$ cat config.mk
export PLATFORM = asap7
export DESIGN_NAME = xgmii_rx_parser
export DESIGN_NICKNAME = d
export VERILOG_FILES = /design/src/rtl/xgmii_rx_parser.sv
export SDC_FILE = /design/constraint.sdc
export NUM_CORES = 1
export LEC_CHECK = 0
export ABC_CLOCK_PERIOD_IN_PS = 292
export BUFFER_PORTS_ARGS = -buffer_cell BUFx3_ASAP7_75t_R
export CAP_MARGIN = 20
export CORE_MARGIN = 1
export CORE_UTILIZATION = 50
export CORNER = BC
export CTS_CLUSTER_SIZE = 40
export DETAILED_ROUTE_END_ITERATION = 7
export HOLD_SLACK_MARGIN = 6.0
export PLACE_DENSITY = 0.74
export SLEW_MARGIN = 30
export SYNTH_ARGS = -nofsm -noshare
export SYNTH_HDL_FRONTEND = slang
export SYNTH_SLANG_ARGS = --single-unit
$ cat constraint.sdc
# times in ps, capacitances in fF
create_clock -name clk -period 292 [get_ports clk]
set_clock_uncertainty 10 [all_clocks]
set_input_delay 14.6 -clock clk [delete_from_list [all_inputs] [get_ports clk]]
set_output_delay 14.6 -clock clk [all_outputs]
set_load 2 [all_outputs]
$ cat src/rtl/xgmii_rx_parser.sv
`default_nettype none
// ============================================================================
// Module  : xgmii_rx_parser
// Brief   : XGMII RX frame parser - header check, request capture, payload
//           stream. Define RX_MACFILTER_EN to add the destination-MAC filter.
// Rev     : 1.0
// ============================================================================
`ifndef MAGIC_CODE
`define MAGIC_CODE 32'hC0DE_1234
`endif

module xgmii_rx_parser (
  input  logic        clk,
  input  logic        sys_rst,
  input  logic [71:0] dout,
  input  logic        empty,
  output logic        rd_en,
  input  logic [47:0] if_macaddr,
  output logic [63:0] req_addr,
  output logic [9:0]  req_len,
  output logic        req_bit64,
  output logic [63:0] out_data,
  output logic        out_valid,
  input  logic        out_ready,
  output logic        out_sop,
  output logic        out_eop,
  output logic        out_err,
  output logic [7:0]  pkt_count,
  output logic [7:0]  drop_count
);

  localparam logic [2:0]  c_IDLE    = 3'd0;
  localparam logic [2:0]  c_HDR     = 3'd1;
  localparam logic [2:0]  c_ADDR    = 3'd2;
  localparam logic [2:0]  c_PAYLOAD = 3'd3;
  localparam logic [2:0]  c_DROP    = 3'd4;
  localparam logic [15:0] c_ETYPE   = 16'h0800;
  localparam logic [7:0]  c_PROTO   = 8'h11;
  localparam logic [15:0] c_DPORT   = 16'd3422;
  localparam logic [31:0] c_MAGIC   = `MAGIC_CODE;

  logic [2:0]  r_state, w_state_next;
  logic [3:0]  r_idx;
  logic [9:0]  r_remain;
  logic        r_first;
  logic [15:0] r_type, r_dport;
  logic [7:0]  r_proto;
  logic [9:0]  r_len_sh;
  logic        r_bit64_sh;
  logic [7:0]  w_rxc;
  logic [63:0] w_rxd;
  logic        w_sof, w_eof, w_accept, w_fields_ok;
  logic [31:0] w_magic;
  logic [9:0]  w_words;
  logic        w_emit, w_emit_err, w_drop_inc, w_cap_len, w_cap_addr;

  assign w_rxc = dout[71:64];
  assign w_rxd = dout[63:0];
  assign w_sof = (w_rxc == 8'h01) && (w_rxd[7:0] == 8'hFB);
  assign w_eof = (w_rxc != 8'h00) && !w_sof;

  // Lane 2 carries the most significant magic byte.
  assign w_magic     = {w_rxd[23:16], w_rxd[31:24], w_rxd[39:32], w_rxd[47:40]};
  assign w_fields_ok = (r_type == c_ETYPE) && (r_proto == c_PROTO) &&
                       (r_dport == c_DPORT) && (w_magic == c_MAGIC);
  assign w_words     = (r_len_sh == 10'd0) ? 10'd512
                     : ({1'b0, r_len_sh[9:1]} + {9'd0, r_len_sh[0]});

`ifdef RX_MACFILTER_EN
  logic [47:0] r_dst;
  assign w_accept = w_fields_ok &&
                    ((r_dst == if_macaddr) || (r_dst == 48'hFFFF_FFFF_FFFF));
  always_ff @(posedge clk) begin
    if (sys_rst)
      r_dst <= 48'd0;
    else if (rd_en && r_state == c_HDR && r_idx == 4'd1 && !w_sof && !w_eof)
      r_dst <= {w_rxd[7:0], w_rxd[15:8], w_rxd[23:16], w_rxd[31:24], w_rxd[39:32], w_rxd[47:40]};
  end
`else
  logic w_unused_mac;
  assign w_unused_mac = ^if_macaddr;
  assign w_accept     = w_fields_ok;
`endif

  always_ff @(posedge clk) begin
    if (sys_rst)
      r_state <= c_IDLE;
    else
      r_state <= w_state_next;
  end

  always_comb begin
    w_state_next = r_state;
    if (rd_en) begin
      case (r_state)
        c_IDLE:    if (w_sof) w_state_next = c_HDR;
        c_HDR: begin
          if (w_sof)                              w_state_next = c_HDR;
          else if (w_eof)                         w_state_next = c_IDLE;
          else if (r_idx == 4'd6 && !w_accept)    w_state_next = c_DROP;
          else if (r_idx == 4'd7)                 w_state_next = c_ADDR;
        end
        c_ADDR: begin
          if (w_sof)      w_state_next = c_HDR;
          else if (w_eof) w_state_next = c_IDLE;
          else            w_state_next = c_PAYLOAD;
        end
        c_PAYLOAD: begin
          if (w_sof)                      w_state_next = c_HDR;
          else if (w_eof)                 w_state_next = c_IDLE;
          else if (r_remain == 10'd1)     w_state_next = c_DROP;
        end
        c_DROP: begin
          if (w_sof)      w_state_next = c_HDR;
          else if (w_eof) w_state_next = c_IDLE;
        end
        default: w_state_next = c_IDLE;
      endcase
    end
  end

  // Payload pops are throttled by the output register; other states always drain.
  always_comb begin
    rd_en      = !sys_rst && !empty && (r_state != c_PAYLOAD || !out_valid || out_ready);
    w_emit     = 1'b0;
    w_emit_err = 1'b0;
    w_drop_inc = 1'b0;
    w_cap_len  = 1'b0;
    w_cap_addr = 1'b0;
    if (rd_en) begin
      case (r_state)
        c_HDR: begin
          if (w_sof || w_eof)                     w_drop_inc = 1'b1;
          else if (r_idx == 4'd6 && !w_accept)    w_drop_inc = 1'b1;
          else if (r_idx == 4'd7)                 w_cap_len  = 1'b1;
        end
        c_ADDR: begin
          if (w_sof || w_eof) w_drop_inc = 1'b1;
          else                w_cap_addr = 1'b1;
        end
        c_PAYLOAD: begin
          w_emit = 1'b1;
          if (w_sof || w_eof) begin
            w_emit_err = 1'b1;
            w_drop_inc = 1'b1;
          end
        end
        default: ;
      endcase
    end
  end

  always_ff @(posedge clk) begin
    if (sys_rst) begin
      r_idx      <= 4'd0;
      r_remain   <= 10'd0;
      r_first    <= 1'b0;
      r_type     <= 16'd0;
      r_proto    <= 8'd0;
      r_dport    <= 16'd0;
      r_len_sh   <= 10'd0;
      r_bit64_sh <= 1'b0;
      req_addr   <= 64'd0;
      req_len    <= 10'd0;
      req_bit64  <= 1'b0;
      out_data   <= 64'd0;
      out_valid  <= 1'b0;
      out_sop    <= 1'b0;
      out_eop    <= 1'b0;
      out_err    <= 1'b0;
      pkt_count  <= 8'd0;
      drop_count <= 8'd0;
    end else begin
      if (rd_en) begin
        if (w_sof)
          r_idx <= 4'd1;
        else if (r_state == c_HDR || r_state == c_ADDR)
          r_idx <= r_idx + 4'd1;
      end
      if (rd_en && r_state == c_HDR && !w_sof && !w_eof) begin
        case (r_idx)
          4'd2:    r_type  <= {w_rxd[39:32], w_rxd[47:40]};
          4'd3:    r_proto <= w_rxd[63:56];
          4'd5:    r_dport <= {w_rxd[39:32], w_rxd[47:40]};
          default: ;
        endcase
      end
      if (w_cap_len) begin
        r_len_sh   <= w_rxd[9:0];
        r_bit64_sh <= w_rxd[29];
      end
      // Request header is published atomically once the address word lands.
      if (w_cap_addr) begin
        req_addr  <= w_rxd;
        req_len   <= r_len_sh;
        req_bit64 <= r_bit64_sh;
        r_remain  <= w_words;
        r_first   <= 1'b1;
      end
      if (out_valid && out_ready) begin
        out_valid <= 1'b0;
        out_sop   <= 1'b0;
        out_eop   <= 1'b0;
        out_err   <= 1'b0;
        if (out_eop && !out_err)
          pkt_count <= pkt_count + 8'd1;
      end
      if (w_emit) begin
        out_valid <= 1'b1;
        if (w_emit_err) begin
          out_data <= 64'd0;
          out_sop  <= 1'b0;
          out_eop  <= 1'b1;
          out_err  <= 1'b1;
        end else begin
          out_data <= w_rxd;
          out_sop  <= r_first;
          out_eop  <= (r_remain == 10'd1);
          out_err  <= 1'b0;
          r_first  <= 1'b0;
          r_remain <= r_remain - 10'd1;
        end
      end
      if (w_drop_inc)
        drop_count <= drop_count + 8'd1;
    end
  end

endmodule

`default_nettype wire
# After elaboration in Yosys (flattened, before gate mapping)
# Cells that the tools add are included.
# word_totals
register_bits	228
elab_cells	129
# classes
n_addsub	5
eq_ne	21
n_mux	48
n_reduce_logical	36
# op_table
operator	count
$mux 64	1
$mux 10	4
$eq 16x12->1 const B	2
$eq 32x32->1 const B	1
$mux 3	10
$mux 1	27
$add 8x1->8 const B	2
$pmux 3 s5	1
$logic_and 1x1->1	13
$eq 4x3->1 const B	3
$add 9x1->10	1
$eq 10x1->1 const B	1
$logic_not 10->1	1
$reduce_and 2->1	5
$sub 10x1->10 const B	1
$eq 4x2->1 const B	2
$eq 8x1->1 const B	1
$eq 8x5->1 const B	1
$eq 8x8->1 const B	1
$mux 4	2
$reduce_bool 8->1	1
$logic_not 1->1	7
$eq 3x2->1 const B	2
$ne 5x5->1 const B	1
14 further kinds	19

# Longest topological paths before layout
# Gate-level depths: netlist of run 1.
# depth
ltp_word	11
depth_mapped	10
mapped_depth_nobuf	9

# Worst setup path after synthesis of run 1
# OpenSTA, ideal clock, no wires.
# synth_path
path_type	register to register
startpoint	register r_proto[2]
endpoint	register drop_count[5]
setup_time_ps	10.1
t_arrival_ps	240.6
required_ps	271.9
setup_slack_ps	31.3
stages_incl_launch_ff	10
n_path_buf	1
cell_sequence	DFFHQNx1 > INVx1 > OR4x1 > OR5x1 > OR4x1 > OA211x2 > OA21x2 > BUFx2 > AO21x1 > OA211x2
# synth_via
elab_chain_len	10
# synth_rtl
item	line_no	text
start: declaration	47	logic [7:0] r_proto;
start signal: assignment	183	4'd3: r_proto <= w_rxd[63:56];
$eq 8x5->1	64	assign w_fields_ok = (r_type == c_ETYPE) && (r_proto == c_PROTO) &&
$logic_and 1x1->1 (2 in a row)	64	
$logic_and 1x1->1	65	(r_dport == c_DPORT) && (w_magic == c_MAGIC);
$logic_not 1->1	134	else if (r_idx == 4'd6 && !w_accept) w_drop_inc = 1'b1;
$logic_and 1x1->1	134	
$mux 1	134	
$mux 1	133	if (w_sof || w_eof) w_drop_inc = 1'b1;
$pmux 1 s2	131	case (r_state)
$mux 1	130	if (rd_en) begin
end signal: assignment	225	drop_count <= drop_count + 8'd1;
end: declaration	29	output logic [7:0] drop_count
# Every way passes these cells.
# A chain may end at the register's enable or synchronous reset.

# Worst setup path in the final report of run 1
# layout_path
startpoint	register r_state[2]
endpoint	register req_addr[30]
# layout_via
elab_chain_len	5
elab_cells_between_ends	7
# layout_rtl
item	line_no	text
start: declaration	42	logic [2:0] r_state, w_state_next;
start signal: assignment	87	r_state <= c_IDLE;
start signal: assignment	89	r_state <= w_state_next;
$ne 3x2->1	124	rd_en = !sys_rst && !empty && (r_state != c_PAYLOAD || !out_valid || out_ready);
$logic_or 1x1->1 (2 in a row)	124	
$logic_and 1x1->1	124	
$mux 1 (*)	130	
end signal: assignment	194	req_addr <= w_rxd;
end: declaration	19	output logic [63:0] req_addr,
# Every way passes the cells marked *; elsewhere a longest branch is shown, timed or not.

==> results of run 1 <==
## cell usage after synthesis
cell | number | area, um2
AND2x2_ASAP7_75t_R | 74 | 6.47
AND3x1_ASAP7_75t_R | 17 | 1.49
AND4x1_ASAP7_75t_R | 18 | 1.84
AND4x2_ASAP7_75t_R | 1 | 0.117
AND5x1_ASAP7_75t_R | 2 | 0.233
AO21x1_ASAP7_75t_R | 14 | 1.22
AO22x1_ASAP7_75t_R | 64 | 8.40
AO32x1_ASAP7_75t_R | 3 | 0.350
AOI211x1_ASAP7_75t_R | 4 | 0.700
AOI21x1_ASAP7_75t_R | 6 | 0.700
AOI22x1_ASAP7_75t_R | 1 | 0.146
BUFx2_ASAP7_75t_R | 70 | 5.10
BUFx3_ASAP7_75t_R | 2 | 0.175
BUFx4f_ASAP7_75t_R | 1 | 0.117
BUFx6f_ASAP7_75t_R | 4 | 0.583
DFFHQNx1_ASAP7_75t_R | 228 | 66.5
INVx1_ASAP7_75t_R | 201 | 8.79
NAND2x1_ASAP7_75t_R | 84 | 7.35
NAND3x1_ASAP7_75t_R | 1 | 0.160
NOR2x1_ASAP7_75t_R | 16 | 1.40
NOR3x1_ASAP7_75t_R | 2 | 0.321
NOR3x2_ASAP7_75t_R | 1 | 0.292
OA211x2_ASAP7_75t_R | 135 | 15.7
OA21x2_ASAP7_75t_R | 23 | 2.35
OAI21x1_ASAP7_75t_R | 13 | 1.52
OAI22x1_ASAP7_75t_R | 1 | 0.146
OR2x2_ASAP7_75t_R | 72 | 6.30
OR3x1_ASAP7_75t_R | 26 | 2.27
OR3x2_ASAP7_75t_R | 1 | 0.102
OR4x1_ASAP7_75t_R | 14 | 1.43
OR4x2_ASAP7_75t_R | 1 | 0.117
OR5x1_ASAP7_75t_R | 6 | 0.700
XNOR2x2_ASAP7_75t_R | 5 | 0.802
XOR2x2_ASAP7_75t_R | 3 | 0.481
## critical path, stage by stage, from the launching register on
cell and delay, ps:
DFFHQNx1_ASAP7_75t_R 46, INVx1_ASAP7_75t_R 26, OR3x1_ASAP7_75t_R 25, OAI21x1_ASAP7_75t_R 15, OR4x1_ASAP7_75t_R 30, BUFx3_ASAP7_75t_R 35
OA211x2_ASAP7_75t_R 39, BUFx2_ASAP7_75t_R 14
## cells in the final DEF, fill, tap and decap left out, types with 23 or more instances in the layout
cell type,n
AND2x2_ASAP7_75t_R,74
AO22x1_ASAP7_75t_R,64
BUFx2_ASAP7_75t_R,419
BUFx3_ASAP7_75t_R,258
BUFx8_ASAP7_75t_R,24
DFFHQNx1_ASAP7_75t_R,228
INVx1_ASAP7_75t_R,200
NAND2x1_ASAP7_75t_R,84
OA211x2_ASAP7_75t_R,135
OA21x2_ASAP7_75t_R,23
OR2x2_ASAP7_75t_R,72
OR3x1_ASAP7_75t_R,26
## flip-flops by register name (all words and copies together), names as in the netlist, 3 cells and up
register	count
r_proto	8
drop_count	8
r_state	3
r_len_sh	10
r_dport	16
req_addr	64
req_len	10
pkt_count	8
r_idx	4
r_type	16
r_remain	10
out_data	64
## power by group
part	internal, W	leakage [nW]	total, W	switching (W)
Combinational	0.000107	98.9	0.000179	0.0000717
Clock	0.000583	5.83	0.00102	0.000434
Sequential	0.00118	37.6	0.00118	0.000000000460
Total	0.00187	142	0.00237	0.000506
## per-stage QoR
step                utilization [%]  hold WS, ps  total power (W)  instance area (um2)  std cells
floorplan                         -         15.7          0.00124                  144       1114
global placement               58.4         24.0          0.00129                  166       1425
detailed placement             58.4         24.3          0.00129                  166       1425
CTS                            68.5        -46.5          0.00234                  194       1770
global route                   71.4         6.56          0.00242                  203       1884
finish                         71.4         10.7          0.00237                  203       1884
## cell type report
type,instances,area (um2),share of cell area (%)
clock inverter,1,0.0729,0.0360
clock buffer,47,6.93,3.42
timing repair buffer,675,53.4,26.4
sequential,228,66.5,32.8
inverter,201,8.82,4.35
tap,124,3.62,1.78
multi-input combinational,608,63.3,31.2
## kinds of logic after synthesis
group           count (synthesis)  share of synthesized area (%)
compound gates                264                           21.7
xor+xnor                        8                          0.889
buf+inv                       278                           10.2
flops                         228                           46.0
simple gates                  336                           21.2
## path summary, 6_finish.rpt
check	slack (ps)	cells past startpoint	endpoint	from
worst max-delay path	28	7	req_addr[30]$_SDFFE_PP0P_	r_state[2]$_SDFFE_PP0P_
worst min-delay path	11	6	r_type[9]$_SDFFE_PP0P_	empty
worst max register to register	28	7	req_addr[30]$_SDFFE_PP0P_	r_state[2]$_SDFFE_PP0P_
worst min register to register	39	2	out_eop$_SDFFE_PP0P_	out_eop$_SDFFE_PP0P_
## per-layer routing
layer  vias to the layer above  part of all wire (%)  global-route usage [%]  wire [um]
M7                           -                     0                       0          0
M3                         894                    50                    25.7       1990
M5                           0                   4.5                    3.10        181
M2                        6859                    34                    26.2       1370
M6                           0                     0                       0          0
M4                         194                    11                    3.17        442
M1                        4949                     -                       -          -
## what timing repair did
item	in CTS	in global routing
gates resized for setup	0	0
hold buffers	297	114
endpoints found under the hold margin	207	94
==> impl_metrics.ini, run 1 <==
[status]
outcome = complete, no violations

[yosys]
yosysWarningCount = 1
postSynthRegisterBits = 228
syn-cell-area_um2 = 144
synthesized_nets = 1238
post_synth.cell_area_avg_um2 = 0.130
synth_sequential_area_ratio_pct = 46.0
syn_inst = 1114
netlist-cell-type-count = 34

[pwr]
cellPowerDensity_nw_per_um2 = 11700
leakagePower_nw = 142
irDropWorstVdd_mv = 4.96

[sta]
final_period_minus_worst_setup_slack_ps = 264
final.period_utilization_pct = 90.4
final_setup_slack_of_the_worst_path_ps = 28.1
drv_slew = 0
fmaxAchievable_mhz = 3790
setup_tns_ps = 0
rsz0062_at_grt = false
rel_slew_slack_pct = 64.9
max_slew.worst_pin.slew_ps = 112
final-hold-violation-count = 0
final-setup-viol-count = 0

[routing]
postRouteWirelength_um = 3980
first_iter_violations = 275
wl_per_cell_um = 2.11
vias = 12900
routed_via_density = 6.85
drt_drc_violations_left = 0
ant_nets = 0
drt-pass1-iter-count = 4

[global_route]
first_global_vias = 11500
grt_usage_pct = 12.0
grt_remaining_overflow = 0
grt_first_pass_wirelength_um = 5710
grt_max_degree = 52

[die]
floorplan.initialDensity_pct = 50.9
placement_rows = 62
floorplan.core_area_um2 = 284
die_w_um = 19.0
dieHeight_um = 19.0
die_footprint_um2 = 361
num_io_pins = 284

[clocking]
root_buffer = BUFx4_ASAP7_75t_R
clkLatencyLatePin_ps = 73
cts_inserted_buffers = 27
clock_sink_count = 228
path_clk_slew_ps = 12
tritoncts = done
clock_tree.htree_level_count = 1
cts_setup_buffers = 0
cts-root-to-sink-buffers = 3

[setup_path]
start_kind = flip-flop
cp.required_ps = 348
worstSetupPathType = reg -> reg
critical_path_peak_fanout = 41
endpoint_kind = flip-flop
signal_arrival_time_at_the_worst_endpoint_ps = 320

[final_layout]
areaGrowthSynthToFinish_pct = 40.3
num_antenna_cells = 0
design.final.nets = 1865
filler_instances = 1219
post_route_cells_drive_above_1_share_pct = 59.1

[run]
cap_viol_max_count = 0

[place]
place_hpwl_um = 2270
gp_congestion = 0.576
pre_cts_worst_setup_slack_ps = 21.7
port-buffer-count = 235

[min_path]
min_path_type = in -> reg
Note: power is estimated with default switching activity, not from simulation.
==> run 2: changes to the inputs <==
Settings changed: ABC_CLOCK_PERIOD_IN_PS 292 to 240, CORE_UTILIZATION 50 to 49, PLACE_DENSITY 0.74 to 0.76.
Clock period 292 ps to 240 ps, I/O delays scaled along.
==> run 2 against run 1 <==
Against the previous run:
- the run now ends with setup timing unresolved
- die area increased by 1.8%
- combinational power increased by 24%
- global-route usage increased by 0.44 points
- flip-flop and latch count unchanged
- first-iteration DRC count increased by 13%
- critical path type unchanged
- critical endpoint is now drop_count[0]$_SDFFE_PP0P_
- largest cell class unchanged
- largest power group unchanged
==> impl_metrics.ini, run 2 (same netlist as run 1, synthesis figures left out) <==
[pwr]
leakagePower_nw = 151
share_clk_of_total_power_pct = 42.0
p_sw_w = 0.000634
netSwitchingFraction_pct = 22.2
share_seq_of_total_power_pct = 50.2
internal_portion_of_total_power_w = 0.00222
cellPowerDensity_nw_per_um2 = 13700
power_frac_comb_pct = 7.8
irDropWorstVdd_mv = 6.71

[routing]
routed-wl-m4_um = 487
wl_per_cell_um = 2.16
drt_drc_violations_left = 0
m3WireLength_um = 2120
routed_via_density = 6.83
vias = 13200
first_iter_violations = 310
wirelength_m2_um = 1370
drt-pass1-iter-count = 6
ant_nets = 0
postRouteWirelength_um = 4170

[setup_path]
cp.required_ps = 295
critical_path.top_delay_family = simple AND/OR/NAND/NOR gates
crit_start = r_dport[12]$_SDFFE_PP0P_
critPathBufInv = 0
endpoint_kind = flip-flop
ff2ff_setup_slack_ps = -7
delay_of_the_slowest_cell_on_the_worst_path_ps = 41
start_kind = flip-flop
reg2regPathDepth = 8
path_cells = NAND2x1 > OR5x1 > OR3x1 > OR4x1 > OA211x2 > OA21x2 > XNOR2x2 > AND2x2
rr_startpoint = r_dport[12]$_SDFFE_PP0P_
regToRegEndpoint = drop_count[0]$_SDFFE_PP0P_
signal_arrival_time_at_the_worst_endpoint_ps = 302
critical_path_peak_fanout = 8
crit_slowest_cell = DFFHQNx1_ASAP7_75t_R
worstSetupPathType = reg -> reg

[clocking]
root_buffer = BUFx4_ASAP7_75t_R
cts-root-to-sink-buffers = 3
cts_inserted_buffers = 27
path_clk_slew_ps = 13
clkLatencyLatePin_ps = 74
clock_tree.htree_level_count = 1
tritoncts = done
clock_sink_count = 228

[final_layout]
post_route_cells_drive_above_1_share_pct = 60.4
num_antenna_cells = 0
register_area_um2 = 66.5
filler_instances = 1202
multi_input_comb_area_um2 = 63.5
areaGrowthSynthToFinish_pct = 43.7
fin_cells = 1932
largest_regs = out_data (64), req_addr (64)
most-common-layout-cells = BUFx2_ASAP7_75t_R, BUFx3_ASAP7_75t_R, DFFHQNx1_ASAP7_75t_R
final_area_um2 = 208
design.final.nets = 1911
commonest_non_fill_non_tap_cell_in_the_layout = BUFx2_ASAP7_75t_R

[sta]
final_period_minus_worst_setup_slack_ps = 247
rel_slew_slack_pct = 74.1
final.period_utilization_pct = 103
rsz0062_at_grt = true
final-setup-viol-count = 6
fin_hold_ws_ps = 9.08
final_setup_slack_of_the_worst_path_ps = -6.71
max_slew.worst_pin.slew_ps = 82.8
drv_slew = 0
final-hold-violation-count = 0
fmaxAchievable_mhz = 4050

[die]
dieHeight_um = 19.2
die_footprint_um2 = 367
floorplan.core_area_um2 = 291
floorplan.initialDensity_pct = 49.6
placement_rows = 63
num_io_pins = 284
die_w_um = 19.2

[place]
dpl.cell_count = 1474
gp_congestion = 0.579
placed_area_um2 = 171
port-buffer-count = 235
place_hpwl_um = 2330

[min_path]
min_path_type = in -> reg
hold-path-cell-count = 7
whs_endpoint = r_state[0]$_SDFFE_PP0P_
worstHoldStart = dout[71]

[global_route]
grt_max_degree = 53
grt_first_pass_wirelength_um = 5950
first_global_vias = 11900
grt_usage_pct = 12.4
grt_remaining_overflow = 0

[status]
outcome = finished with violations
violations = setup timing

[run]
cap_viol_max_count = 0
[run 2: cell types whose count changed in the layout (fill, tap and decap cells not counted), moves of 3 or more]
cell and change:
BUFx6f_ASAP7_75t_R +13, BUFx2_ASAP7_75t_R -9, BUFx3_ASAP7_75t_R +41, BUFx4f_ASAP7_75t_R -3
[run 2: how the worst max path moves through the flow]
stage	slack [ps]	endpoint	cells after the start
2_1_floorplan	-7	drop_count[5]$_SDFFE_PP0P_	9
3_3_place_gp	-9	drop_count[2]$_SDFFE_PP0P_	8
3_5_place_dp	-12	drop_count[2]$_SDFFE_PP0P_	8
4_1_cts	-0.5	drop_count[0]$_SDFFE_PP0P_	8
5_1_grt	-9	drop_count[2]$_SDFFE_PP0P_	8
6_report	-7	drop_count[0]$_SDFFE_PP0P_	8
[run 2: layout make-up]
cell class                 instances  area share, %
timing repair buffer             721           28.1
clock buffer                      43           3.01
inverter                         201           4.26
sequential                       228           32.0
multi-input combinational        608           30.6
clock inverter                     5          0.211
tap                              126           1.77
[run 2: through the flow]
| step | util [%] | power (W) | TNS [ps] | worst slack (ps) |
|---|---|---|---|---|
| 5_1_grt | 71.3 | 0.00291 | -50.5 | -9.05 |
| 3_5_place_dp | 58.6 | 0.00157 | -120 | -12.3 |
| 3_3_place_gp | 58.6 | 0.00157 | -77.2 | -8.89 |
| 6_report | 71.3 | 0.00285 | -26.7 | -6.71 |
| 2_1_floorplan | - | 0.00151 | -69.4 | -7.27 |
| 4_1_cts | 68.7 | 0.00281 | -0.599 | -0.475 |
[run 2: tightest hold or removal path, delay by kind of cell]
kind                   cells  cell delay (ps)
buffers and inverters      2               21
AO/OA/AOI/OAI              2               34
AND/OR/NAND/NOR            3               34
[run 2: timing repair]
item	CTS	global route
setup buffers	5	3
pin swaps	11	9
endpoints found under the hold margin	207	85
setup endpoints to repair	9	13
resized for setup	0	3
hold buffers	307	95
[run 2: per-layer routing]
metal | GRT usage (%) | share of wire [%]
M2 | 26.7 | 33
M3 | 26.7 | 51
M4 | 3.18 | 12
M5 | 3.57 | 4.8
M6 | 0 | 0
M7 | 0 | 0
[run 2: power groups by stage]
stage / sequential, W / clock [W] / combinational, W
after floorplan: 0.00148 / 0 / 0.0000312
after global placement: 0.00148 / 0 / 0.0000946
after detailed placement: 0.00148 / 0 / 0.0000945
after CTS: 0.00143 / 0.00120 / 0.000182
after global routing: 0.00143 / 0.00125 / 0.000228
final: 0.00143 / 0.00120 / 0.000222
==> run 3: changes to the inputs <==
Settings changed: CORE_UTILIZATION 49 to 40, PLACE_DENSITY 0.76 to 0.64.
==> run 3 against run 2 <==
Against the previous run:
- the flow still finishes with violations (setup timing)
- maximum frequency is 0.62% lower
- count of clock-buffer cells in the layout stayed put
- non-clock buffer count is 36 lower
- highest routed layer unchanged
==> impl_metrics.ini, run 3 (same netlist as run 1, synthesis figures left out) <==
[die]
die_w_um = 21
floorplan.core_area_um2 = 358
placement_rows = 70
floorplan.initialDensity_pct = 40.3
die_footprint_um2 = 441
dieHeight_um = 21
num_io_pins = 284

[clocking]
tritoncts = done
clock_sink_count = 228
clkLatencyLatePin_ps = 76
cts-root-to-sink-buffers = 3
root_buffer = BUFx4_ASAP7_75t_R
clock_tree.htree_level_count = 1
cts_inserted_buffers = 27
path_clk_slew_ps = 13

[sta]
rel_slew_slack_pct = 72.9
max_slew.worst_pin.slew_ps = 86.9
rsz0062_at_grt = true
final_period_minus_worst_setup_slack_ps = 248
fmaxAchievable_mhz = 4030
final-setup-viol-count = 8
final_setup_slack_of_the_worst_path_ps = -8.25
final-hold-violation-count = 0
drv_slew = 0
final.period_utilization_pct = 103

[routing]
wl_per_cell_um = 2.10
ant_nets = 0
postRouteWirelength_um = 4010
vias = 12600
drt-pass1-iter-count = 4
routed_via_density = 6.63
drt_drc_violations_left = 0
first_iter_violations = 257

[setup_path]
endpoint_kind = flip-flop
cp.required_ps = 298
start_kind = flip-flop
critical_path_peak_fanout = 8
critical_path.top_delay_family = compound AO/OA/AOI/OAI gates
critPathMostFrequentCell = OA211x2_ASAP7_75t_R
critPathBufInv = 0
worstSetupPathType = reg -> reg
signal_arrival_time_at_the_worst_endpoint_ps = 306
delay_of_the_slowest_cell_on_the_worst_path_ps = 41
crit_slowest_cell = DFFHQNx1_ASAP7_75t_R
path_cells = NAND2x1 > OR5x1 > OR3x1 > OR4x1 > OA211x2 > OA21x2 > AO21x1 > OA211x2

[final_layout]
largest_regs = out_data (64), req_addr (64)
num_antenna_cells = 0
areaGrowthSynthToFinish_pct = 41.5
final_area_um2 = 204
post_route_cells_drive_above_1_share_pct = 59.6
most-common-layout-cells = BUFx2_ASAP7_75t_R, BUFx3_ASAP7_75t_R, DFFHQNx1_ASAP7_75t_R
postLayoutCoreUtil_pct = 57.1
design.final.nets = 1875
commonest_non_fill_non_tap_cell_in_the_layout = BUFx2_ASAP7_75t_R

[pwr]
share_seq_of_total_power_pct = 51.4
leakagePower_nw = 146
share_clk_of_total_power_pct = 40.4
netSwitchingFraction_pct = 21.7
power_frac_comb_pct = 8.2
p_sw_w = 0.000604
cellPowerDensity_nw_per_um2 = 13600
internal_portion_of_total_power_w = 0.00218
irDropWorstVdd_mv = 4.13

[global_route]
grt_first_pass_wirelength_um = 5920
grt_remaining_overflow = 0
grt_usage_pct = 10.4
grt_max_degree = 62
first_global_vias = 11400

[run]
cap_viol_max_count = 0

[status]
outcome = finished with violations
violations = setup timing

[place]
port-buffer-count = 235
gp_congestion = 0.575
place_hpwl_um = 2450
placed_area_um2 = 170

[min_path]
min_path_type = in -> reg
run 3: cell count changes in the layout (fill, tap and decap cells not counted), sizes merged:
cell,before,now
BUF,764,728
INV,206,202
run 3: path summary, 6_finish.rpt:
check	startpoint	endpoint	slack [ps]	cells after the start
max	r_dport[12]$_SDFFE_PP0P_	drop_count[2]$_SDFFE_PP0P_	-8	8
min	dout[64]	r_state[2]$_SDFFE_PP0P_	10	7
max reg2reg	r_dport[12]$_SDFFE_PP0P_	drop_count[2]$_SDFFE_PP0P_	-8	8
min reg2reg	pkt_count[5]$_SDFFE_PP0P_	pkt_count[5]$_SDFFE_PP0P_	39	2
run 3: through the flow:
step	power [W]	TNS, ps	setup slack [ps]	hold slack (ps)	cells
detailed placement	0.00158	-182	-11.4	24.3	1480
global route	0.00285	-79.2	-13.2	5.98	1906
floorplan	0.00151	-69.4	-7.27	13.1	1114
finish	0.00279	-36.3	-8.25	9.99	1906
global placement	0.00158	-178	-11.3	24.1	1480
CTS	0.00277	-25.1	-6.15	-49.7	1834
run 3: layout make-up:
| type | instances | area [um2] |
|---|---|---|
| flip-flops and latches | 228 | 66.5 |
| repair buffers | 685 | 55.5 |
| inverters | 201 | 8.85 |
| fillers | 1710 | 154 |
| clock buffers | 43 | 6.01 |
| multi-input cells | 608 | 63.4 |
| clock inverters | 1 | 0.117 |
| well taps | 140 | 4.08 |
run 3: what timing repair did:
action,in CTS,in global routing
gates resized for setup,0,3
endpoints found under the setup margin,5,11
setup buffers,1,1
pin swaps,10,15
cloned,0,0
hold endpoints to repair,207,70
hold buffers,309,71
run 3: worst register-to-register path: stages, from the launching register on:
cell and delay (ps):
DFFHQNx1_ASAP7_75t_R 41, NAND2x1_ASAP7_75t_R 8, OR5x1_ASAP7_75t_R 32, OR3x1_ASAP7_75t_R 21, OR4x1_ASAP7_75t_R 32, OA211x2_ASAP7_75t_R 27, OA21x2_ASAP7_75t_R 27, AO21x1_ASAP7_75t_R 18
OA211x2_ASAP7_75t_R 25
run 3: power by group through the flow:
stage | registers, W | logic, W | clock network, W
3_3_place_gp | 0.00148 | 0.0000968 | 0
6_report | 0.00143 | 0.000228 | 0.00113
5_1_grt | 0.00143 | 0.000236 | 0.00118
2_1_floorplan | 0.00148 | 0.0000312 | 0
3_5_place_dp | 0.00148 | 0.0000966 | 0
4_1_cts | 0.00143 | 0.000201 | 0.00114
run 3: layer usage:
layer | GRT usage, % | vias up | routed length [um]
M3 | 22.0 | 762 | 1980
M7 | 0 | - | 0
M4 | 2.49 | 196 | 369
M2 | 23.4 | 6717 | 1480
M5 | 2.57 | 0 | 185
M6 | 0 | 0 | 0
M1 | - | 4965 | -
